--- config.mk ---
export PLATFORM = asap7
export DESIGN_NAME = demux_s2p
export DESIGN_NICKNAME = d
export VERILOG_FILES = /design/src/rtl/demux_s2p.sv
export SDC_FILE = /design/constraint.sdc
export NUM_CORES = 1
export LEC_CHECK = 0
export ABC_CLOCK_PERIOD_IN_PS = 378
export BUFFER_PORTS_ARGS = -buffer_cell BUFx2_ASAP7_75t_R
export CAP_MARGIN = 20
export CELL_PAD_IN_SITES_DETAIL_PLACEMENT = 0
export CELL_PAD_IN_SITES_GLOBAL_PLACEMENT = 1
export CORE_ASPECT_RATIO = 1.5
export CORE_MARGIN = 1.2
export CORE_UTILIZATION = 35
export CORNER = BC
export DETAILED_ROUTE_END_ITERATION = 10
export PLACE_DENSITY = 0.71
export SLEW_MARGIN = 20
export SYNTH_ARGS = -nofsm -noshare
export SYNTH_HDL_FRONTEND = slang
export SYNTH_SLANG_ARGS = --single-unit
--- constraint.sdc ---
# times in ps, capacitances in fF
create_clock -name inClk -period 378 [get_ports inClk]
set_input_delay 18.9 -clock inClk [delete_from_list [all_inputs] [get_ports inClk]]
set_output_delay 18.9 -clock inClk [all_outputs]
set_load 2 [all_outputs]
--- src/rtl/demux_s2p.sv ---
// Serial-to-parallel demultiplexer: gathers a sync-aligned, valid-qualified bit stream into WIDTH-bit words.
// Optional macro DEMUX_S2P_MSB_FIRST_EN places the first bit after sync in outData[WIDTH-1] instead of outData[0].
module demux_s2p #(
   parameter  int WIDTH = 8,
   localparam int SEL_W = $clog2(WIDTH)
) (
   input  logic             inClk,
   input  logic             inRstN,
   input  logic             inData,
   input  logic             inValid,
   input  logic             inSync,
   output logic [WIDTH-1:0] outData,
   output logic             outValid,
   output logic [SEL_W-1:0] outSel,
   output logic             outBusy,
   output logic             outErr
);

   localparam logic [0:0]       ST_IDLE  = 1'b0;
   localparam logic [0:0]       ST_FILL  = 1'b1;
   localparam logic [SEL_W-1:0] SEL_ZERO = '0;
   localparam logic [SEL_W-1:0] SEL_ONE  = SEL_W'(1);
   localparam logic [SEL_W-1:0] SEL_LAST = SEL_W'(WIDTH - 1);

   logic [0:0]       r_state;
   logic [SEL_W-1:0] r_sel;
   logic [WIDTH-1:0] r_word;
   logic [WIDTH-1:0] r_data;
   logic             r_valid;
   logic             r_err;

   logic [SEL_W-1:0] w_arr;
   logic [SEL_W-1:0] w_pos;
   logic [WIDTH-1:0] w_base;
   logic [WIDTH-1:0] w_word_next;
   logic             w_start;
   logic             w_accept;
   logic             w_last;

   // A sync always restarts arrival order at 0; a fresh word starts from a cleared register.
   assign w_start  = inValid && inSync;
   assign w_accept = inValid && !inSync && (r_state == ST_FILL);
   assign w_last   = w_accept && (r_sel == SEL_LAST);
   assign w_arr    = inSync ? SEL_ZERO : r_sel;
   assign w_base   = (inSync || (r_sel == SEL_ZERO)) ? '0 : r_word;

`ifdef DEMUX_S2P_MSB_FIRST_EN
   assign w_pos = SEL_LAST - w_arr;
`else
   assign w_pos = w_arr;
`endif

   assign w_word_next = w_base | (WIDTH'(inData) << w_pos);

   always_ff @(posedge inClk or negedge inRstN) begin
      if (!inRstN) begin
         r_state <= ST_IDLE;
         r_sel   <= SEL_ZERO;
         r_word  <= '0;
         r_data  <= '0;
         r_valid <= 1'b0;
         r_err   <= 1'b0;
      end else begin
         r_valid <= 1'b0;
         r_err   <= 1'b0;
         if (w_start) begin
            // Realignment with bits already collected throws the partial word away.
            r_err   <= (r_state == ST_FILL) && (r_sel != SEL_ZERO);
            r_state <= ST_FILL;
            r_sel   <= SEL_ONE;
            r_word  <= w_word_next;
         end else if (w_accept) begin
            r_word <= w_word_next;
            if (w_last) begin
               r_data  <= w_word_next;
               r_valid <= 1'b1;
               r_sel   <= SEL_ZERO;
            end else begin
               r_sel <= r_sel + SEL_ONE;
            end
         end
      end
   end

   assign outData  = r_data;
   assign outValid = r_valid;
   assign outSel   = r_sel;
   assign outBusy  = (r_state == ST_FILL);
   assign outErr   = r_err;

endmodule

* Yosys cells after proc, flatten, opt, wreduce, memory -nomap -nowiden
Cells that the tools add are included.
** Word-level totals
- Register bits :: 22
** Operators by class
- Add/subtract/negate cells :: 1
- Equal/unequal tests :: 1
- Shifts and indexed selects :: 1
- Muxes and demuxes :: 11
- Bitwise logic cells :: 2
- Reduce and logical (&&, ||, !) cells :: 11
** Operators with widths (count)
- 8-bit 2-to-1 mux :: 3
- 3-bit 2-to-1 mux :: 4
- 8-bit OR :: 1
- 1-bit by 3-bit << shifter with 8-bit output :: 1
- 1-bit logical AND :: 5
- 1-bit 2-to-1 mux :: 4
- 3-bit by 1-bit adder with 3-bit output, second input constant :: 1
- 3-bit equality test, second input constant :: 1
- 3-bit logical NOT :: 1
- 3-bit AND reduction :: 1
- 3-bit nonzero test :: 1
- 2-bit nonzero test :: 1
- 1-bit logical NOT :: 1
- 1-bit logical OR :: 1
- 1-bit inverter :: 1

* Depth between registers and ports, before layout
Gate-level depths: netlist of the first run.
- Depth in word-level cells :: 7
- Depth in mapped cells :: 6
- Depth with buffers taken out :: 4

* Worst setup path after synthesis of the first run
OpenSTA, ideal clock, no wires.
- Path kind :: register to register
- Start :: register r_state (netlist: outBusy)
- End :: register r_data[1] (netlist: outData[1])
- Library setup time :: 5.2 ps
- Arrival :: 157.9 ps
- Required time :: 372.8 ps
- Path slack :: 214.9 ps
- Stages on the path, launching flop included :: 6
- Clock period less this slack :: 163.1 ps
- Cells stage by stage :: DFFASRHQNx1 -> OR4x1 -> OR3x2 -> BUFx12f -> AND2x4 -> AO21x2
** On the way
- Word-level cells in the longest chain between the ends :: 3
** Ends and longest elaborated chain
- start, declared :: line 25 : logic [0:0] r_state;
- start signal, assigned :: line 57 : r_state <= ST_IDLE;
- start signal, assigned :: line 69 : r_state <= ST_FILL;
- 1-bit logical AND (*) :: line 42 : assign w_accept = inValid && !inSync && (r_state == ST_FILL);
- 1-bit logical AND :: line 43 : assign w_last = w_accept && (r_sel == SEL_LAST);
- 3-bit AND reduction (no source line) (*)
- end signal, assigned :: line 75 : r_data <= w_word_next;
- end, declared :: line 28 : logic [WIDTH-1:0] r_data;
Mark *: on every way between the ends. The rest lies on a longest branch, timed or not.
A chain may end at the register's enable or synchronous reset.

* Final worst setup path of the first run
- Start :: register r_sel[1] (netlist: outSel[1])
- End :: register r_data[0] (netlist: outData[0])
** On the way
- Word-level cells in the longest chain between the ends :: 4
- Elaborated cells on any way between the ends :: 9
- Those cells by class :: eq/ne (1); shift (1); mux (2); bitwise (1); reduce/logical (4)
** Ends and longest elaborated chain
- start, declared :: line 26 : logic [SEL_W-1:0] r_sel;
- start signal, assigned :: line 79 : r_sel <= r_sel + SEL_ONE;
- 3-bit logical NOT :: line 45 : assign w_base = (inSync || (r_sel == SEL_ZERO)) ? '0 : r_word;
- 1-bit logical OR :: line 45
- 8-bit 2-to-1 mux :: line 45
- 8-bit OR :: line 53 : assign w_word_next = w_base | (WIDTH'(inData) << w_pos);
Several ways; a longest one is shown, not always the timed one.

==> results.cfg, run 1 <==
[outcome]
status = complete, no violations

[cts]
clkSlewWorstSetupHoldPaths_ps = 26
clock-sinks = 22
cts_buffers = 3
cts_buffer_depth = 2
insertion_delay_ps = 34
cts_tree = built
cts_max_level = 1
cts_resized = 0
cts-root-buf = BUFx2

[detailed_routing]
dr.pass1.iters = 2
ant_nets = 0
routedWlPerCell_um = 1.32
viasPerCell = 5.26
drt_iter0_drc = 10
vias = 1131
post-route-drc-count = 0
routed_wl_um = 284

[logic_synthesis]
synth_top_cell_by_area = DFFASRHQNx1
avgSynthCellArea_sq_um = 0.142
synthTopCellsByArea = DFFASRHQNx1 (50%), AO21x1 (7.3%), INVx1 (5.7%)
syn_inst = 118
synth-seq-area-share = 0.497
yosys_warnings = 1
ys_top_cells_by_count = DFFASRHQNx1 (22), INVx1 (22), AO21x1 (14)
mappedNetlistArea_sq_um = 16.8
synth-async-reset-ratio = 1.00
ys_ff_latch = 22
synth.distinct_cells = 24
synth_top_area_frac = 0.497
synth_ff_type = DFFASRHQNx1

[power]
swShare = 0.385
power_density_nw_per_um2 = 13300
p_int_mw = 0.166
p_seq_frac = 0.439
power.share.combinational = 0.428
leakagePower_nw = 8.80
p_clk_frac = 0.132
p_switching_mw = 0.104
irDropWorstVdd_mv = 3.60

[global_route]
grt_pass1_vias = 1057
overflow = 0
grt_max_degree = 23
grt_pass1_wl_um = 494
grt_use_total = 0.0417

[layout]
drive_above_1_share = 0.258
nFillCells = 251
nNetsFinal = 162
diodes = 0
syn2layout_area_growth_pct = 21.1

[sta]
postLayoutSetupSlackWorst_ps = 180
clock_skew_ps = 2.33
max_freq_mhz = 5060
tightest_slew_ps = 69.6
slew_violations = 0
rsz0062_at_grt = false
min_period_ps = 198
hold_viol_final = 0
setup_tns_ps = 0
setup_viol = 0
maxSlewHeadroom = 0.782
fin_crit_sh = 0.523

[placement]
port_buffers = 18
hpwl_um = 223
routabilityCongestion = 0.485
place_ws_ps = 184

[hold_path]
hp-class = primary input to asynchronous set/reset pin

[critical_path]
path_max_fanout = 12
critical_path_buf_inv_count = 1
cp_slowest_stage_delay_ps = 70
path_class = flop to flop
crit_path_start_kind = flop
required_ps = 401
path_cells = OR4x1 > OR3x2 > INVx2 > OA21x2
end_kind = flop
cp_top_family = simple AND/OR/NAND/NOR gates
crit_slowest_cell = DFFASRHQNx1
arrival_ps = 220

[floorplan]
ios = 19
fp.coreArea_sq_um = 45.1
die_x_um = 8.05
die_h_um = 10.9
initial_core_util = 0.372
dieArea_sq_um = 87.6
rows = 30

[run]
maxCapViolations = 0
==> registers in the layout, summed over array words and instances (netlist names) <==
| signal | cells |
|---|---|
| outData | 8 |
| r_word | 8 |
| outSel | 3 |
| outBusy | 1 |
| outErr | 1 |
| outValid | 1 |
==> stage by stage <==
step	std cells	power (mW)	hold WS, ps	cell area [sq um]	util
2_1_floorplan	139	0.217	2.00	17.7	-
4_1_cts	215	0.273	2.09	20.3	0.451
3_3_place_gp	210	0.237	30.3	19.9	0.443
3_5_place_dp	210	0.238	30.8	19.9	0.443
6_report	215	0.270	1.31	20.3	0.451
5_1_grt	215	0.282	1.86	20.3	0.451
==> worst paths after layout <==
| path | cells after the start | slack (ps) | end | start |
|---|---|---|---|---|
| worst max-delay path | 4 | 180 | outData[0] | outSel[1] |
| worst min-delay path | 2 | 1 | r_word[2] | inRstN |
| worst max register to register | 4 | 180 | outData[0] | outSel[1] |
| worst min register to register | 1 | 39 | outData[5] | outData[5] |
| max in group asynchronous | 2 | 360 | outData[3] | inRstN |
| min in group inClk | 2 | 6 | outErr | inSync |
==> worst register-to-register path, delay by kind of cell, from the launching register on <==
family / cells / stage delay (ps)
flops: 1 / 70
compound gates: 1 / 20
simple gates: 2 / 75
buf+inv: 1 / 22
==> area by class of cell <==
cell class              instances  area, sq um  share of cell area
clock buffers                   3        0.219              0.0108
inverters                      23         1.02              0.0503
multi-input cells              65         6.56               0.323
flip-flops and latches         22         8.34               0.411
well taps                      60         1.75              0.0861
tie cells                      22        0.962              0.0474
repair buffers                 20         1.46              0.0718
==> routing by layer <==
layer  global-route usage  vias to the layer above  wire (um)
M7                      0                        -          0
M6                      0                        0          0
M5                 0.0156                        0          8
M4                 0.0133                       11         22
M3                 0.0884                       50        150
M2                 0.0844                      632        102
M1                      -                      438          -
==> cells by family after synthesis <==
| family | after synthesis | synth area share |
|---|---|---|
| flops | 22 | 0.497 |
| buf+inv | 30 | 0.109 |
| compound gates | 37 | 0.230 |
| simple gates | 28 | 0.162 |
| other cells | 1 | 0.00261 |
==> power groups by stage <==
stage	Combinational [mW]	Sequential (mW)	Clock, mW
2_1_floorplan	0.107	0.110	0
3_3_place_gp	0.116	0.121	0
3_5_place_dp	0.116	0.121	0
4_1_cts	0.117	0.119	0.0365
5_1_grt	0.123	0.121	0.0392
6_report	0.116	0.119	0.0358
==> cell usage in the layout (no fill, tap or decap), types with 4 or more instances in the layout <==
cell / count
AND3x1: 4
OA21x2: 7
BUFx2: 23
NOR2x1: 5
INVx1: 22
OAI21x1: 6
DFFASRHQNx1: 22
OR3x1: 7
TIEHIx1: 22
AO21x1: 14
NAND2x1: 4
==> timing repair <==
item	in CTS	in global routing
hold buffers	2	0
setup buffers	0	0
hold endpoints to repair	24	0
Power figures use the tool's default switching activity.
==> run 2: changes to the inputs <==
--- a/config.mk
+++ b/config.mk
@@ -5,7 +5,8 @@
 export SDC_FILE = /design/constraint.sdc
 export NUM_CORES = 1
 export LEC_CHECK = 0
-export ABC_CLOCK_PERIOD_IN_PS = 378
+export ABC_AREA = 1
+export ABC_CLOCK_PERIOD_IN_PS = 170
 export BUFFER_PORTS_ARGS = -buffer_cell BUFx2_ASAP7_75t_R
 export CAP_MARGIN = 20
 export CELL_PAD_IN_SITES_DETAIL_PLACEMENT = 0
@@ -15,7 +16,7 @@
 export CORE_UTILIZATION = 35
 export CORNER = BC
 export DETAILED_ROUTE_END_ITERATION = 10
-export PLACE_DENSITY = 0.71
+export PLACE_DENSITY = 0.73
 export SLEW_MARGIN = 20
 export SYNTH_ARGS = -nofsm -noshare
 export SYNTH_HDL_FRONTEND = slang
==> constraint.sdc (replaced) <==
# times in ps, capacitances in fF
create_clock -name inClk -period 170 [get_ports inClk]
set_input_delay 8.5 -clock inClk [delete_from_list [all_inputs] [get_ports inClk]]
set_output_delay 8.5 -clock inClk [all_outputs]
set_load 2 [all_outputs]
==> run 2 against run 1 <==
Effect of this change: worst setup slack got worse by 170 ps; routed wire length rose by 11%; sequential power rose by 54%; hold slack improved by 0.64 ps; critical endpoint is now r_word[6]; largest power group unchanged; non-clock buffer count rose by 10; sequential share of layout area fell by 6.5 points; highest routed layer unchanged.
==> results.cfg, run 2 <==
[detailed_routing]
drt_iter0_drc = 2
routed_wl_um = 315
viasPerCell = 4.84
routedWlPerCell_um = 1.25
ant_nets = 0
dr.pass1.iters = 2
vias = 1216
post-route-drc-count = 0

[placement]
place_ws_ps = 5.01
hpwl_um = 252
routabilityCongestion = 0.476
port_buffers = 18

[sta]
slew_violations = 0
timing.hold.ws_ps = 1.95
postLayoutSetupSlackWorst_ps = 6.99
setup_tns_ps = 0
max_freq_mhz = 6130
hold_viol_final = 0
maxSlewHeadroom = 0.776
min_period_ps = 163
rsz0062_at_grt = false
fin_crit_sh = 0.959
setup_viol = 0
clock_skew_ps = 3.24
tightest_slew_ps = 71.6

[hold_path]
hp-class = primary input to asynchronous set/reset pin

[logic_synthesis]
syn_inst = 136
yosys_warnings = 1
synth.most_common_cell = OAI21x1
synth_top_area_frac = 0.430
synthTopCellsByArea = DFFASRHQNx1 (43%), OAI21x1 (14%), NOR2x1 (9.5%)
ys_ff_latch = 22
synth.distinct_cells = 22
synth-seq-area-share = 0.430
avgSynthCellArea_sq_um = 0.143
mappedNetlistArea_sq_um = 19.4
ys_top_cells_by_count = OAI21x1 (23), DFFASRHQNx1 (22), NOR2x1 (21)
synth_top_cell_by_area = DFFASRHQNx1
synth-async-reset-ratio = 1.00
synth_ff_type = DFFASRHQNx1

[floorplan]
ios = 19
die_h_um = 11.5
fp.coreArea_sq_um = 53.4
dieArea_sq_um = 97.6
initial_core_util = 0.363
die_x_um = 8.48
rows = 33

[global_route]
grt_use_total = 0.0445
grt_max_degree = 23
grt_pass1_vias = 1258
top_usage_layer = M3
grt_pass1_wl_um = 562
m4_usage = 0.0140
global_route.usage.m3 = 0.0937
overflow = 0
globalRoutem2Util = 0.0935

[cts]
cts_resized = 0
clkSlewWorstSetupHoldPaths_ps = 27
cts-root-buf = BUFx2
cts_tree = built
cts_buffer_depth = 2
insertion_delay_ps = 35
cts_buffers = 3
cts_max_level = 1
clock-sinks = 22

[critical_path]
reg2reg_slack_ps = 7
r2r-start = outSel[1]
r2r_end = r_word[6]
end_kind = flop
required_ps = 194
crit_path_start_kind = flop
arrival_ps = 187
path_max_fanout = 3
path_class = flop to flop
r2r_cells = 6

[power]
power_mw = 0.470
power_density_nw_per_um2 = 19500
leakagePower_nw = 11.1
irDropWorstVdd_mv = 3.96

[layout]
mostFrequentLayoutCells = BUFx2 (25), OAI21x1 (23), DFFASRHQNx1 (22), TIEHIx1 (22), NOR2x1 (21)
nNetsFinal = 191
mostFrequentLayoutCell = BUFx2
regArea_sq_um = 8.34
drive_above_1_share = 0.286
syn2layout_area_growth_pct = 24.5
diodes = 0
multi_input_area_sq_um = 9.24
nFillCells = 289

[outcome]
status = complete, no violations

[run]
maxCapViolations = 0
==> run 2: cell count changes after synthesis, sizes merged, moves of 3 or more <==
cell   previous run  this run
AND2              3         6
AND3              4         1
AO21             17         2
INV              23        20
NAND2             4        15
NAND3             0         3
NOR2              5        23
NOR3              0         5
OA21              7         0
OAI21             6        23
OAI22             3         0
OR2               0         4
OR3               8         0
==> run 2: layout make-up <==
type / count / share of cell area
Timing Repair Buffer: 30 / 0.0954
Inverter: 20 / 0.0405
Clock buffer: 4 / 0.0163
Sequential cell: 22 / 0.345
Tap cell: 66 / 0.0797
Tie cell: 22 / 0.0399
Multi-Input combinational cell: 87 / 0.383
==> run 2: cells by family after synthesis <==
group / after synthesis / synth area share
flops: 22 / 0.430
other cells: 1 / 0.00226
compound gates: 30 / 0.177
simple gates: 57 / 0.299
buf+inv: 26 / 0.0910
==> run 2: what timing repair did <==
| action | CTS | global route |
|---|---|---|
| setup buffers | 0 | 2 |
| hold buffers | 4 | 0 |
| endpoints found under the hold margin | 23 | 0 |
| endpoints found under the setup margin | 0 | 14 |
==> run 2: worst max-delay path by stage <==
| stage | cells past startpoint | end | slack (ps) | startpoint |
|---|---|---|---|---|
| 2_1_floorplan | 6 | r_word[7] | 15 | outBusy |
| 5_1_grt | 6 | r_word[6] | 2 | outSel[1] |
| 3_3_place_gp | 5 | r_word[7] | 6 | outSel[1] |
| 3_5_place_dp | 5 | r_word[7] | 5 | outSel[1] |
| 6_report | 6 | r_word[6] | 7 | outSel[1] |
| 4_1_cts | 5 | r_word[7] | 0.9 | outSel[1] |
==> run 2: critical path, cell delays in order, from the launching register on <==
cell and delay (ps):
DFFASRHQNx1 57, BUFx3 22, NOR2x1 16, INVx1 16, NOR3x1 16, NOR2x1 14, AOI21x1 10
==> run 2: per-layer routing <==
layer / wire length (um) / vias to the layer above
M1: - / 496
M2: 114 / 669
M3: 169 / 37
M4: 20 / 14
M5: 10 / 0
M6: 0 / 0
M7: 0 / -
==> run 2: through the flow <==
step,cells,utilization,cell area [sq um]
after global routing,251,0.452,24.1
final,251,0.452,24.1
after floorplan,157,-,20.3
after CTS,249,0.449,24.0
after global placement,241,0.436,23.3
after detailed placement,241,0.436,23.3
==> run 2: power breakdown <==
group | switching, mW | internal [mW]
clock | 0.0607 | 0.0506
sequential | 0.0135 | 0.170
combinational | 0.109 | 0.0668
